--- config.mk ---
export PLATFORM = ihp-sg13g2
export DESIGN_NAME = score_display
export DESIGN_NICKNAME = d
export VERILOG_FILES = /design/src/rtl/score_pkg.sv /design/src/rtl/bcd_to_7seg.sv /design/src/rtl/score_display.sv
export SDC_FILE = /design/constraint.sdc
export NUM_CORES = 1
export LEC_CHECK = 0
export ABC_AREA = 1
export ABC_CLOCK_PERIOD_IN_PS = 3600
export BUFFER_PORTS_ARGS = -buffer_cell sg13g2_buf_2
export CAP_MARGIN = 0
export CORE_MARGIN = 25
export CORE_UTILIZATION = 25
export DETAILED_ROUTE_END_ITERATION = 6
export PLACE_DENSITY = 0.45
export SYNTH_ARGS = -nofsm -noshare
export SYNTH_HDL_FRONTEND = slang
export SYNTH_SLANG_ARGS = --single-unit
--- constraint.sdc ---
create_clock -name clk -period 3.6 [get_ports clk]
set_clock_uncertainty 0.05 [all_clocks]
set_input_delay 0.72 -clock clk [delete_from_list [all_inputs] [get_ports clk]]
set_output_delay 0.72 -clock clk [all_outputs]
set_load 0.01 [all_outputs]
--- src/rtl/score_pkg.sv ---
// Shared types and constants for the score display: game phase, segment
// patterns and the BCD digit width.
package score_pkg;

  localparam int DIGIT_W    = 4;
  localparam int NUM_DIGITS = 4;

  typedef enum logic [1:0] {
    IDLE = 2'd0,
    PLAY = 2'd1,
    OVER = 2'd2
  } state_t;

  // Segment order is {g,f,e,d,c,b,a}, active-high.
  localparam logic [6:0] SEG_0    = 7'h3F;
  localparam logic [6:0] SEG_1    = 7'h06;
  localparam logic [6:0] SEG_2    = 7'h5B;
  localparam logic [6:0] SEG_3    = 7'h4F;
  localparam logic [6:0] SEG_4    = 7'h66;
  localparam logic [6:0] SEG_5    = 7'h6D;
  localparam logic [6:0] SEG_6    = 7'h7D;
  localparam logic [6:0] SEG_7    = 7'h07;
  localparam logic [6:0] SEG_8    = 7'h7F;
  localparam logic [6:0] SEG_9    = 7'h6F;
  localparam logic [6:0] SEG_DASH = 7'h40;
  localparam logic [6:0] SEG_OFF  = 7'h00;

  // Non-decimal nibbles show a dash so corrupt score data is visible.
  function automatic logic [6:0] bcd_seg(input logic [DIGIT_W-1:0] nib);
    case (nib)
      4'd0:    return SEG_0;
      4'd1:    return SEG_1;
      4'd2:    return SEG_2;
      4'd3:    return SEG_3;
      4'd4:    return SEG_4;
      4'd5:    return SEG_5;
      4'd6:    return SEG_6;
      4'd7:    return SEG_7;
      4'd8:    return SEG_8;
      4'd9:    return SEG_9;
      default: return SEG_DASH;
    endcase
  endfunction

endpackage

--- src/rtl/bcd_to_7seg.sv ---
// Combinational BCD nibble to 7-segment decoder with a blanking input.
module bcd_to_7seg
  import score_pkg::*;
(
  input  logic [DIGIT_W-1:0] nibble,
  input  logic               blank,
  output logic [6:0]         seg
);

  // Blank overrides the decoded pattern.
  always_comb begin
    seg = blank ? SEG_OFF : bcd_seg(nibble);
  end

endmodule

--- src/rtl/score_display.sv ---
// 4-digit multiplexed 7-segment driver for the packed-BCD score.
// Tracks game phase, snapshots the score at frame boundaries, keeps the
// session high score and blinks the final score after game over.
//
// state | meaning
// ------+-----------------------------------------------------------
// IDLE  | between games; shows session high score, dp on digit 0
// PLAY  | game running; shows score captured at the last game_tick
// OVER  | game ended; final score blinks until timeout or new start
module score_display
  import score_pkg::*;
#(
  parameter int SCAN_DIV     = 1024,
  parameter int BLINK_FRAMES = 15,
  parameter int OVER_FRAMES  = 180
) (
  input  logic        clk,
  input  logic        rst_n,
  input  logic        game_start,
  input  logic        game_over,
  input  logic        game_tick,
  input  logic [15:0] score,
  output logic [6:0]  seg,
  output logic        dp,
  output logic [3:0]  digit_en,
  output logic        new_record
);

  localparam int PRESC_W = (SCAN_DIV > 2) ? $clog2(SCAN_DIV) : 1;
  localparam int BLINK_W = (BLINK_FRAMES > 1) ? $clog2(BLINK_FRAMES) : 1;
  localparam int FRAME_W = (OVER_FRAMES > 1) ? $clog2(OVER_FRAMES) : 1;

  localparam logic [PRESC_W-1:0] PRESC_TC     = PRESC_W'(SCAN_DIV - 1);
  localparam logic [BLINK_W-1:0] BLINK_RELOAD = BLINK_W'(BLINK_FRAMES - 1);
  localparam logic [FRAME_W-1:0] FRAME_LAST   = FRAME_W'(OVER_FRAMES - 1);

  state_t               state_q, state_d;
  logic [15:0]          snap_q, snap_d;
  logic [15:0]          high_q, high_d;
  logic                 new_record_q, new_record_d;
  logic [FRAME_W-1:0]   frame_q, frame_d;
  logic                 blink_q, blink_d;
  logic [BLINK_W-1:0]   blink_cnt_q, blink_cnt_d;
  logic [PRESC_W-1:0]   presc_q, presc_d;
  logic [1:0]           idx_q, idx_d;
  logic [6:0]           seg_q, seg_d;
  logic                 dp_q, dp_d;
  logic [3:0]           digit_en_q, digit_en_d;

  logic [15:0]          shown;
  logic [DIGIT_W-1:0]   nibble;
  logic                 lz_blank;
  logic                 blank;

  // Digit scan: prescaler wraps at SCAN_DIV-1 and advances the digit index.
  always_comb begin
    presc_d = presc_q + 1'b1;
    idx_d   = idx_q;
    if (presc_q == PRESC_TC) begin
      presc_d = '0;
      idx_d   = idx_q + 2'd1;
    end
  end

  // Game-phase FSM with snapshot, high-score and OVER timers.
  always_comb begin
    state_d      = state_q;
    snap_d       = snap_q;
    high_d       = high_q;
    new_record_d = new_record_q;
    frame_d      = frame_q;
    blink_d      = blink_q;
    blink_cnt_d  = blink_cnt_q;
    case (state_q)
      IDLE: begin
        if (game_start) begin
          state_d = PLAY;
          snap_d  = '0;
        end
      end
      PLAY: begin
        // A start coinciding with over wins, and start is a no-op in PLAY,
        // so the pair leaves the game running.
        if (game_over && !game_start) begin
          state_d     = OVER;
          snap_d      = score;
          frame_d     = '0;
          blink_d     = 1'b0;
          blink_cnt_d = BLINK_RELOAD;
          if (score > high_q) begin
            high_d       = score;
            new_record_d = 1'b1;
          end else begin
            new_record_d = 1'b0;
          end
        end else if (game_tick) begin
          snap_d = score;
        end
      end
      OVER: begin
        if (game_start) begin
          state_d      = PLAY;
          snap_d       = '0;
          new_record_d = 1'b0;
        end else if (game_tick) begin
          if (frame_q == FRAME_LAST) begin
            state_d      = IDLE;
            new_record_d = 1'b0;
            blink_d      = 1'b0;
          end else begin
            frame_d = frame_q + 1'b1;
            if (blink_cnt_q == '0) begin
              blink_d     = ~blink_q;
              blink_cnt_d = BLINK_RELOAD;
            end else begin
              blink_cnt_d = blink_cnt_q - 1'b1;
            end
          end
        end
      end
      default: begin
        state_d = IDLE;
      end
    endcase
  end

  // Select the shown value and digit, then work out blanking.
  always_comb begin
    shown = (state_q == IDLE) ? high_q : snap_q;
    case (idx_q)
      2'd0:    nibble = shown[3:0];
      2'd1:    nibble = shown[7:4];
      2'd2:    nibble = shown[11:8];
      default: nibble = shown[15:12];
    endcase
    case (idx_q)
      2'd0:    lz_blank = 1'b0;
      2'd1:    lz_blank = (shown[15:4] == 12'h000);
      2'd2:    lz_blank = (shown[15:8] == 8'h00);
      default: lz_blank = (shown[15:12] == 4'h0);
    endcase
    blank      = lz_blank || ((state_q == OVER) && blink_q);
    dp_d       = (state_q == IDLE) && (idx_q == 2'd0) && !blank;
    digit_en_d = 4'b0001 << idx_q;
  end

  bcd_to_7seg u_dec (
    .nibble (nibble),
    .blank  (blank),
    .seg    (seg_d)
  );

  // State, datapath and registered outputs.
  always_ff @(posedge clk or negedge rst_n) begin
    if (!rst_n) begin
      state_q      <= IDLE;
      snap_q       <= '0;
      high_q       <= '0;
      new_record_q <= 1'b0;
      frame_q      <= '0;
      blink_q      <= 1'b0;
      blink_cnt_q  <= BLINK_RELOAD;
      presc_q      <= '0;
      idx_q        <= 2'd0;
      seg_q        <= SEG_OFF;
      dp_q         <= 1'b0;
      digit_en_q   <= 4'b0000;
    end else begin
      state_q      <= state_d;
      snap_q       <= snap_d;
      high_q       <= high_d;
      new_record_q <= new_record_d;
      frame_q      <= frame_d;
      blink_q      <= blink_d;
      blink_cnt_q  <= blink_cnt_d;
      presc_q      <= presc_d;
      idx_q        <= idx_d;
      seg_q        <= seg_d;
      dp_q         <= dp_d;
      digit_en_q   <= digit_en_d;
    end
  end

  assign seg        = seg_q;
  assign dp         = dp_q;
  assign digit_en   = digit_en_q;
  assign new_record = new_record_q;

endmodule
==> qor.yml, run 1 <==
clock_tree:
  cts_htree_levels: 4
  cts_setup_buffers: 0
  cts_root_buffer: "buf_8"
  cts.clk_slew.worst_paths_ps: 30
  clock-sinks: 72
  numCtsBuffers: 17
  holdBufCountCts: 0
  insertion_delay_ps: 290
  cts_resized: 0
  cts_max_path_buffers: 2
  cts_tree: "done"
worst_setup_path:
  worstSetupStartpoint: "state_q[0]"
  cp-start-kind: "register"
  slowest_delay_ps: 210
  crit_slowest_cell: "dfrbpq_1"
  critPathCapture: "seg[2]"
  rr_worst_depth: 13
  cp.arrival_ps: 1980
  r2r-end: "seg[2]"
  reg2reg_slack_ps: 1730
  path_cells: "nor2_2 -> buf_1 -> buf_1 -> buf_1 -> nand2_1 -> o21ai_1 -> inv_1 -> a21oi_1 -> nor2b_2 -> nand2_2 -> nand2_1 -> nand3_1 -> a21oi_1"
  cp.required_ps: 3710
  r2r-start: "state_q[0]"
  crit_path_frequent_cell: "buf_1"
  cp_max_fo: 8
  cp-end-kind: "register"
  path_class: "reg2reg"
sta:
  final-setup-viol-count: 0
  hold_viol: 0
  drv_fanout: 1
  holdWs_ps: 218
  finalCritPeriodShare_pct: 52.1
  worst_pin_slew_ps: 275
  min_period_ps: 1870
  maxSlewHeadroom_pct: 89.0
  fmax_mhz: 534
  final.setup.tns_ps: 0
  fin_ws_ps: 1730
  rsz0062_at_grt: "false"
  slew_violations: 0
final_layout:
  final_area_um2: 7960
  synthToLayoutAreaGrowth_pct: 17.8
  finalNetCount: 562
  diodes: 0
  fillers: 1823
  layout-drive-gt1-share_pct: 12.4
  post-route-util_pct: 29.9
  instances_no_fill: 547
route:
  viasPerCell: 5.56
  drc: 0
  drt-pass1-iter-count: 4
  wl_metal4_um: 190
  top_layer: "Metal4"
  wl_um: 12400
  avgRoutedWirePerCell_um: 22.6
  drt_iter0_drc: 117
  drtAntennaViolNets: 0
  metal2_length_um: 6380
  metal3_length_um: 5800
  dr_total_vias: 3040
synth:
  synthesis.area_um2: 6760
  synthTopCellsByCount: "112 x nand2_1, 72 x dfrbpq_1, 70 x inv_1"
  synth.distinct_cells: 26
  yosys-top-cells-area: "dfrbpq_1 52%, nand2_1 12%, inv_1 5.6%"
  post-synth-top-area-fraction_pct: 52.2
  synth_area_per_cell_um2: 14.4
  synth_seq_area_share_pct: 52.2
  ys_seq_elements: 72
  yosysTopAreaCell: "dfrbpq_1"
  synth.most_common_cell: "nand2_1"
  synthCells: 470
  ys_warn_count: 1
  synth_ff_type: "dfrbpq_1"
  synth_fp_nets: 491
global_routing:
  first_global_vias: 3356
  grt_pass1_wl_um: 20000
  overflow: 0
  track_usage_pct: 3.85
  antenna_found_initial: 0
  grt_max_degree: 17
placement:
  place_hpwl_um: 9900
  gp_congestion: 0.481
  port_buffers: 33
  dp_slack_ps: 1580
  placed_cell_area_um2: 7170
  placed_cells: 522
power:
  power.density_nw_per_um2: 407
  ir_worst_vdd_mv: 8.32
  p_leak_nw: 1200
  total_power_mw: 3.24
floorplanning:
  rows: 43
  core_area_um2: 26600
  die_area_um2: 46000
  die_h_um: 214
  die_w_um: 214
  start_util_pct: 25.4
  io_pins: 34
  taps: 0
flow_run:
  maxCapViolCount: 0
status:
  violations: "max-fanout violations"
  status: "complete, but fails checks"
worst_hold_path:
  hold_class: "reg2reg"
  min_delay_path_depth: 1
-- metal layers --
layer | track usage (%) | vias up
Metal5 | 0 | -
Metal1 | - | 1681
Metal4 | 0.0193 | 0
Metal2 | 9.08 | 1327
Metal3 | 6.55 | 32
-- cells in the final DEF (no fill, tap or decap) --
master | synthesis | routed
nand2_1 | 112 | 112
inv_1 | 70 | 78
dfrbpq_1 | 72 | 72
nor2_1 | 36 | 36
o21ai_1 | 36 | 36
buf_2 | 3 | 33
buf_1 | 4 | 28
a21oi_1 | 27 | 27
nand3_1 | 23 | 23
buf_16 | 0 | 16
nor3_1 | 14 | 14
nor2b_1 | 14 | 14
a22oi_1 | 9 | 9
nor2_2 | 7 | 7
nand2b_1 | 7 | 7
xnor2_1 | 7 | 7
xor2_1 | 6 | 6
and2_1 | 5 | 5
inv_2 | 4 | 4
nand2_2 | 3 | 3
a21oi_2 | 3 | 3
nand4_1 | 2 | 2
and3_1 | 2 | 2
nor2b_2 | 1 | 1
nand3b_1 | 1 | 1
buf_8 | 1 | 1
-- cell type report --
| class | instances | area (um^2) | area share, % |
|---|---|---|---|
| clock inverters | 8 | 43.5 | 0.547 |
| repair buffers | 61 | 503 | 6.31 |
| flip-flops and latches | 72 | 3530 | 44.3 |
| multi-input cells | 315 | 2730 | 34.3 |
| inverters | 74 | 410 | 5.15 |
| clock buffers | 17 | 749 | 9.41 |
-- worst min-delay path by stage --
stage,start,end,slack [ps]
2_1_floorplan,presc_q[0],presc_q[0],200
3_3_place_gp,presc_q[0],presc_q[0],210
3_5_place_dp,presc_q[0],presc_q[0],210
4_1_cts,presc_q[0],presc_q[0],220
5_1_grt,presc_q[7],presc_q[7],230
6_report,presc_q[0],presc_q[0],220
-- registers in the layout, indices dropped and copies added, names as in the netlist --
| signal | cells |
|---|---|
| frame_q | 8 |
| idx_q | 2 |
| seg | 7 |
| state_q | 2 |
| dp | 1 |
| blink_q | 1 |
| snap_q | 16 |
| presc_q | 10 |
| digit_en | 4 |
| blink_cnt_q | 4 |
| new_record | 1 |
| high_q | 16 |
-- where the power goes --
group	switching, mW	internal [mW]
Clock	0.277	0.671
Combinational	0.474	0.279
Sequential	0.0892	1.45
-- kinds of logic (layout without fill, tap and decap cells) --
logic type	count (synthesis)	after routing	synth area share, %
simple gates	227	227	27.0
buf+inv	83	160	7.46
compound gates	75	75	10.5
flops	72	72	52.2
xor+xnor	13	13	2.79
-- worst max-delay path, delay by kind of cell, from the launching register on --
kind | cells | cell delay, ps
compound gates | 3 | 290
flops | 1 | 210
buf+inv | 4 | 530
simple gates | 6 | 670
No activity file was read; power rests on OpenSTA's default activity.
==> inputs of run 2 (changes only) <==
--- a/config.mk
+++ b/config.mk
@@ -5,14 +5,14 @@
 export SDC_FILE = /design/constraint.sdc
 export NUM_CORES = 1
 export LEC_CHECK = 0
-export ABC_AREA = 1
-export ABC_CLOCK_PERIOD_IN_PS = 3600
+export ABC_AREA = 0
+export ABC_CLOCK_PERIOD_IN_PS = 1600
 export BUFFER_PORTS_ARGS = -buffer_cell sg13g2_buf_2
 export CAP_MARGIN = 0
 export CORE_MARGIN = 25
 export CORE_UTILIZATION = 25
 export DETAILED_ROUTE_END_ITERATION = 6
-export PLACE_DENSITY = 0.45
+export PLACE_DENSITY = 0.47
 export SYNTH_ARGS = -nofsm -noshare
 export SYNTH_HDL_FRONTEND = slang
 export SYNTH_SLANG_ARGS = --single-unit
==> constraint.sdc (replaced) <==
create_clock -name clk -period 1.6 [get_ports clk]
set_clock_uncertainty 0.05 [all_clocks]
set_input_delay 0.32 -clock clk [delete_from_list [all_inputs] [get_ports clk]]
set_output_delay 0.32 -clock clk [all_outputs]
set_load 0.01 [all_outputs]
==> run 2 against run 1 <==
The run still ends with max-fanout violations unresolved. Hold slack got worse by 42 ps. Total power increased by 100%. Count of clock-buffer cells in the layout unchanged. Sequential share of layout area decreased by 0.87 points. Die area decreased by 2.1%. Non-clock buffer count increased by 42. Final area increased by 2.1%. Routed wire length increased by 1.6%. Via count decreased by 5.8%. Sequential power increased by 110%. Maximum frequency increased by 26%. Critical path depth decreased by 5.
==> qor.yml, run 2 <==
clock_tree:
  cts.clk_slew.worst_paths_ps: 30  # about the same
  cts_root_buffer: "buf_8"  # unchanged
  cts_tree: "done"  # unchanged
  insertion_delay_ps: 290  # about the same
  numCtsBuffers: 17  # unchanged
  cts_max_path_buffers: 2  # unchanged
  cts_htree_levels: 4  # unchanged
  clock-sinks: 72  # unchanged
synth:
  synth.distinct_cells: 33  # was 26
  ys_warn_count: 1  # unchanged
  synthCells: 350  # was 470
  synth.most_common_cell: "dfrbpq_1"  # was nand2_1
  yosysTopAreaCell: "dfrbpq_1"  # unchanged
  synth_area_per_cell_um2: 18.8  # was 14.4 um^2
  post-synth-top-area-fraction_pct: 53.6  # was 52.2%
  synth_fp_nets: 371  # was 491
  synth_seq_area_share_pct: 53.6  # was 52.2%
  yosys-top-cells-area: "dfrbpq_1 54%, mux2_1 6.1%, mux4_1 4.6%"  # was dfrbpq_1 52%, nand2_1 12%, inv_1 5.6%
  synthesis.area_um2: 6580  # was 6760 um^2
  synthTopCellsByCount: "72 x dfrbpq_1, 31 x inv_1, 28 x nor2_1"  # was 112 x nand2_1, 72 x dfrbpq_1, 70 x inv_1
  ys_seq_elements: 72  # unchanged
  synth_ff_type: "dfrbpq_1"  # unchanged
power:
  total_power_mw: 6.49  # was 3.24 mW
  power.density_nw_per_um2: 799  # was 407 nW/um^2
  p_leak_nw: 1140  # was 1200 nW
  ir_worst_vdd_mv: 8.96  # was 8.32 mV
floorplanning:
  io_pins: 34  # unchanged
  die_h_um: 212  # was 214 um
  die_area_um2: 45000  # was 46000 um^2
  start_util_pct: 25.6  # was 25.4%
  taps: 0  # unchanged
  rows: 42  # was 43
  die_w_um: 212  # was 214 um
  core_area_um2: 25700  # was 26600 um^2
route:
  viasPerCell: 6.12  # was 5.56
  drtAntennaViolNets: 0  # unchanged
  dr_total_vias: 2863  # was 3040
  wl_metal4_um: 213  # was 190 um
  drt_iter0_drc: 147  # was 117
  metal3_length_um: 5870  # was 5800 um
  metal2_length_um: 6480  # was 6380 um
  drc: 0  # unchanged
  wl_um: 12600  # was 12400 um
  avgRoutedWirePerCell_um: 26.8  # was 22.6 um
  drt-pass1-iter-count: 4  # unchanged
placement:
  port_buffers: 33  # unchanged
  gp_congestion: 0.487  # was 0.481
  place_hpwl_um: 9920  # was 9900 um
  placed_cell_area_um2: 7270  # was 7170 um^2
  placed_cells: 441  # was 522
worst_setup_path:
  cp-start-kind: "register"  # unchanged
  cp.required_ps: 1720  # was 3710 ps
  crit_slowest_cell: "dfrbpq_1"  # unchanged
  cp-end-kind: "register"  # unchanged
  path_buf_inv: 1  # was 4
  crit_family: "simple AND/OR/NAND/NOR gates"  # unchanged
  cp.arrival_ps: 1610  # was 1980 ps
  path_class: "reg2reg"  # unchanged
  path_cells: "xnor2_1 -> and4_1 -> nand4_1 -> nor4_2 -> a221oi_1 -> nor2b_1 -> buf_4 -> mux2_1"  # was nor2_2 -> buf_1 -> buf_1 -> buf_1 -> nand2_1 -> o21ai_1 -> inv_1 -> a21oi_1 -> nor2b_2 -> nand2_2 -> nand2_1 -> nand3_1 -> a21oi_1
  cp_max_fo: 8  # unchanged
  slowest_delay_ps: 190  # was 210 ps
sta:
  holdWs_ps: 176  # was 218 ps
  slew_violations: 0  # unchanged
  final.setup.tns_ps: 0  # unchanged
  final-setup-viol-count: 0  # unchanged
  min_period_ps: 1490  # was 1870 ps
  rsz0062_at_grt: "true"  # was false
  maxSlewHeadroom_pct: 90.7  # was 89.0%
  worst_pin_slew_ps: 233  # was 275 ps
  hold_viol: 0  # unchanged
  fmax_mhz: 670  # was 534 MHz
  drv_fanout: 1  # unchanged
  finalCritPeriodShare_pct: 93.2  # was 52.1%
final_layout:
  final_area_um2: 8120  # was 7960 um^2
  diodes: 0  # unchanged
  fillers: 1706  # was 1823
  finalNetCount: 483  # was 562
  ff_latch_area_um2: 3530  # about the same
  multi_input_area_um2: 2790  # was 2730 um^2
  final_cell_mix: "71 x dfrbpq_1, 61 x buf_1, 40 x buf_2"  # was 112 x nand2_1, 78 x inv_1, 72 x dfrbpq_1
  layout-drive-gt1-share_pct: 14.1  # was 12.4%
  synthToLayoutAreaGrowth_pct: 23.5  # was 17.8%
  top_regs: "high_q x16, snap_q x16, presc_q x10"  # unchanged
  instances_no_fill: 468  # was 547
  layout_commonest_cell: "dfrbpq_1"  # was nand2_1
global_routing:
  grt_max_degree: 17  # unchanged
  track_usage_pct: 3.90  # was 3.85%
  antenna_found_initial: 0  # unchanged
  grt_pass1_wl_um: 19900  # was 20000 um
  first_global_vias: 3070  # was 3356
  overflow: 0  # unchanged
flow_run:
  maxCapViolCount: 0  # unchanged
status:
  violations: "max-fanout violations"  # unchanged
  status: "complete, but fails checks"  # unchanged
worst_hold_path:
  hold_class: "in2reg"  # was reg2reg
-- run 2: changes by cell type after synthesis, moves of 8 or more --
| cell | previous run | this run |
|---|---|---|
| nor2b_1 | 14 | 22 |
| inv_1 | 70 | 31 |
| mux2_1 | 0 | 22 |
| nand3_1 | 23 | 7 |
| a21oi_1 | 27 | 11 |
| o21ai_1 | 36 | 14 |
| a22oi_1 | 9 | 20 |
| nand2_1 | 112 | 23 |
| nand2b_1 | 7 | 16 |
| nor3_1 | 14 | 2 |
| mux4_1 | 0 | 8 |
| nor2_1 | 36 | 28 |
| nor4_1 | 0 | 8 |
-- run 2: per-layer routing --
| layer | vias up | part of all wire, % | global-route usage (%) |
|---|---|---|---|
| Metal5 | - | 0 | 0 |
| Metal4 | 0 | 1.7 | 0 |
| Metal3 | 35 | 47 | 6.60 |
| Metal2 | 1314 | 52 | 9.25 |
| Metal1 | 1514 | - | - |
-- run 2: cell families after synthesis --
family | Yosys count | synth area share (%)
buffers and inverters | 41 | 4.30
multiplexers | 30 | 10.7
flip-flops | 72 | 53.6
AO/OA/AOI/OAI | 54 | 8.65
XOR/XNOR | 24 | 5.30
AND/OR/NAND/NOR | 129 | 17.4
-- run 2: layout make-up --
| cell class | instances | area share [%] |
|---|---|---|
| inverters | 31 | 2.08 |
| flip-flops and latches | 72 | 43.4 |
| clock buffers | 17 | 9.22 |
| multi-input cells | 237 | 34.3 |
| clock inverters | 8 | 0.536 |
| repair buffers | 103 | 10.4 |
-- run 2: timing repair --
action / in CTS / in global routing
hold buffers: 0 / 0
resized for setup: 0 / 5
endpoints found under the setup margin: 0 / 18
setup buffers: 0 / 2
-- run 2: worst paths after layout --
| check | cells past startpoint | start | endpoint | slack (ps) |
|---|---|---|---|---|
| worst max-delay path | 8 | high_q[10] | high_q[8] | 110 |
| worst min-delay path | 3 | game_start | state_q[0] | 180 |
| worst max register to register | 8 | high_q[10] | high_q[8] | 110 |
| worst min register to register | 1 | presc_q[5] | presc_q[5] | 230 |
| max in group asynchronous | 3 | rst_n | high_q[14] | 720 |
| min in group asynchronous | 1 | rst_n | state_q[0] | 240 |
-- run 2: per-stage QoR --
step	util (%)	worst slack, ps
detailed placement	28.3	-183
floorplan	-	74.2
global placement	28.3	-149
CTS	31.4	13.4
global route	31.6	-23.2
finish	31.6	109
-- run 2: report_power, final --
group	total (mW)	switching, mW	internal (mW)
logic	1.16	0.548	0.613
registers	3.20	0.214	2.98
clock network	2.13	0.626	1.51
-- run 2: worst register-to-register path: cells and delay by family (launching register included) --
family	cells	stage delay [ps]
muxes	1	170
DFF	1	190
AOI/OAI and AO/OA	1	110
buffers and inverters	1	170
and+or+nand+nor	4	600
xor gates and xnor gates	1	90
==> inputs of run 3 (changes only) <==
--- a/config.mk
+++ b/config.mk
@@ -7,12 +7,12 @@
 export LEC_CHECK = 0
 export ABC_AREA = 0
 export ABC_CLOCK_PERIOD_IN_PS = 1600
-export BUFFER_PORTS_ARGS = -buffer_cell sg13g2_buf_2
-export CAP_MARGIN = 0
+export CORE_ASPECT_RATIO = 0.7
 export CORE_MARGIN = 25
 export CORE_UTILIZATION = 25
 export DETAILED_ROUTE_END_ITERATION = 6
-export PLACE_DENSITY = 0.47
+export DONT_BUFFER_PORTS = 1
+export PLACE_DENSITY = 0.45
 export SYNTH_ARGS = -nofsm -noshare
 export SYNTH_HDL_FRONTEND = slang
 export SYNTH_SLANG_ARGS = --single-unit
==> run 3 against run 2 <==
The flow still finishes with violations (max-fanout violations). Worst setup slack better by 13 ps. Final cell count down 14%. Combinational power down 16%. Die area up 0.58%. Maximum frequency up 0.86%. First-iteration DRC count down 48%. Total power down 2.1%. Core utilization down 2.0 points. Via count down 10%. Final area down 6.5%. Sequential share of layout area up 3.0 points. Non-clock buffer count down 65. Largest cell class unchanged. Highest routed layer unchanged.
==> qor.yml, run 3 (same netlist as run 2, synthesis figures left out) <==
worst_setup_path:
  path_class: "reg2reg"  # unchanged
  rr_worst_depth: 8  # unchanged
  r2r-end: "high_q[3]"  # was high_q[8]
  cp-start-kind: "register"  # unchanged
  worstSetupStartpoint: "high_q[10]"  # unchanged
  cp.required_ps: 1720  # about the same
  r2r-start: "high_q[10]"  # unchanged
  critPathCapture: "high_q[3]"  # was high_q[8]
  cp_max_fo: 8  # unchanged
  cp.arrival_ps: 1600  # was 1610 ps
  cp-end-kind: "register"  # unchanged
  reg2reg_slack_ps: 120  # was 110 ps
sta:
  drv_fanout: 1  # unchanged
  holdWs_ps: 75.1  # was 176 ps
  fmax_mhz: 676  # was 670 MHz
  final-setup-viol-count: 0  # unchanged
  maxSlewHeadroom_pct: 89.4  # was 90.7%
  finalCritPeriodShare_pct: 92.4  # was 93.2%
  slew_violations: 0  # unchanged
  min_period_ps: 1480  # was 1490 ps
  worst_pin_slew_ps: 266  # was 233 ps
  rsz0062_at_grt: "false"  # was true
  hold_viol: 0  # unchanged
  final.setup.tns_ps: 0  # unchanged
global_routing:
  grt_max_degree: 73  # was 17
  overflow: 0  # unchanged
  track_usage_pct: 3.77  # was 3.90%
  antenna_found_initial: 0  # unchanged
  grt_pass1_wl_um: 18700  # was 19900 um
  first_global_vias: 2731  # was 3070
flow_run:
  maxCapViolCount: 0  # unchanged
final_layout:
  post-route-util_pct: 29.7  # was 31.6%
  layout-drive-gt1-share_pct: 6.70  # was 14.1%
  synthToLayoutAreaGrowth_pct: 15.4  # was 23.5%
  diodes: 0  # unchanged
  fillers: 1686  # was 1706
  finalNetCount: 418  # was 483
  final_cell_mix: "72 x dfrbpq_1, 39 x inv_1, 34 x buf_1"  # was 71 x dfrbpq_1, 61 x buf_1, 40 x buf_2
  instances_no_fill: 403  # was 468
  top_regs: "high_q x16, snap_q x16, presc_q x10"  # unchanged
  layout_commonest_cell: "dfrbpq_1"  # unchanged
status:
  status: "complete, but fails checks"  # unchanged
  violations: "max-fanout violations"  # unchanged
power:
  power.density_nw_per_um2: 837  # was 799 nW/um^2
  total_power_mw: 6.35  # was 6.49 mW
  p_leak_nw: 1170  # was 1140 nW
  ir_worst_vdd_mv: 8.23  # was 8.96 mV
clock_tree:
  cts.clk_slew.worst_paths_ps: 30  # about the same
  cts_tree: "done"  # unchanged
  clock-sinks: 72  # unchanged
  cts_htree_levels: 4  # unchanged
  holdBufCountCts: 0  # unchanged
  cts_root_buffer: "buf_8"  # unchanged
  insertion_delay_ps: 290  # about the same
  cts_max_path_buffers: 2  # unchanged
  numCtsBuffers: 17  # unchanged
floorplanning:
  die_w_um: 244  # was 212 um
  io_pins: 34  # unchanged
  start_util_pct: 25.7  # was 25.6%
  die_h_um: 186  # was 212 um
  core_area_um2: 25600  # was 25700 um^2
  rows: 35  # was 42
  taps: 0  # unchanged
  die_area_um2: 45300  # was 45000 um^2
placement:
  placed_cells: 378  # was 441
  port_buffers: 0  # was 33
  place_hpwl_um: 9340  # was 9920 um
  gp_congestion: 0.466  # was 0.487
worst_hold_path:
  hold_class: "in2reg"  # unchanged
route:
  viasPerCell: 6.38  # was 6.12
  drt-pass1-iter-count: 4  # unchanged
  drt_iter0_drc: 77  # was 147
  wl_um: 12300  # was 12600 um
  drc: 0  # unchanged
  drtAntennaViolNets: 0  # unchanged
  dr_total_vias: 2571  # was 2863
  avgRoutedWirePerCell_um: 30.5  # was 26.8 um
-- run 3: worst min-delay path by stage --
stage,from,to,slack (ps),cells after the start
after floorplan,presc_q[0],presc_q[0],210,1
after global placement,presc_q[0],presc_q[0],220,1
after detailed placement,presc_q[2],presc_q[2],220,1
after CTS,game_start,state_q[0],60,2
after global routing,game_start,state_q[0],60,2
final,game_start,state_q[0],80,2
-- run 3: repair_timing --
item                                    in CTS  in global routing
setup buffers                                0                  0
resized for setup                            0                  2
endpoints found under the setup margin       0                 15
-- run 3: critical path: stages (launching register included) --
cell and delay, ps:
dfrbpq_1 180, xnor2_1 90, and4_1 180, nand4_1 100, nor4_1 170, a221oi_1 120, nor2b_1 130, buf_4 170
mux2_1 170
-- run 3: area by class of cell --
type / instances / area, um^2 / share of cell area [%]
Clock buffer: 17 / 749 / 9.87
Multi-Input combinational cell: 237 / 2780 / 36.6
Timing Repair Buffer: 38 / 323 / 4.25
Clock inverter: 8 / 43.5 / 0.573
Sequential cell: 72 / 3530 / 46.5
Inverter: 31 / 169 / 2.22
-- run 3: power by group --
part           switching, mW  internal, mW  total [mW]
Sequential             0.256          2.98        3.24
Clock                  0.630          1.51        2.14
Combinational          0.439         0.536       0.975
-- run 3: through the flow --
step | setup WS, ps | cell area [um^2]
floorplan | 74.2 | 6580
global placement | -12.7 | 6790
CTS | 78.5 | 7580
detailed placement | -39.1 | 6790
finish | 121 | 7590
global route | 6.05 | 7590
-- run 3: routing by layer --
metal,routed length (um),up-vias,GRT usage (%)
Metal5,0,-,0
Metal1,-,1372,-
Metal3,6630,25,7.36
Metal2,5520,1174,7.71
Metal4,152,0,0
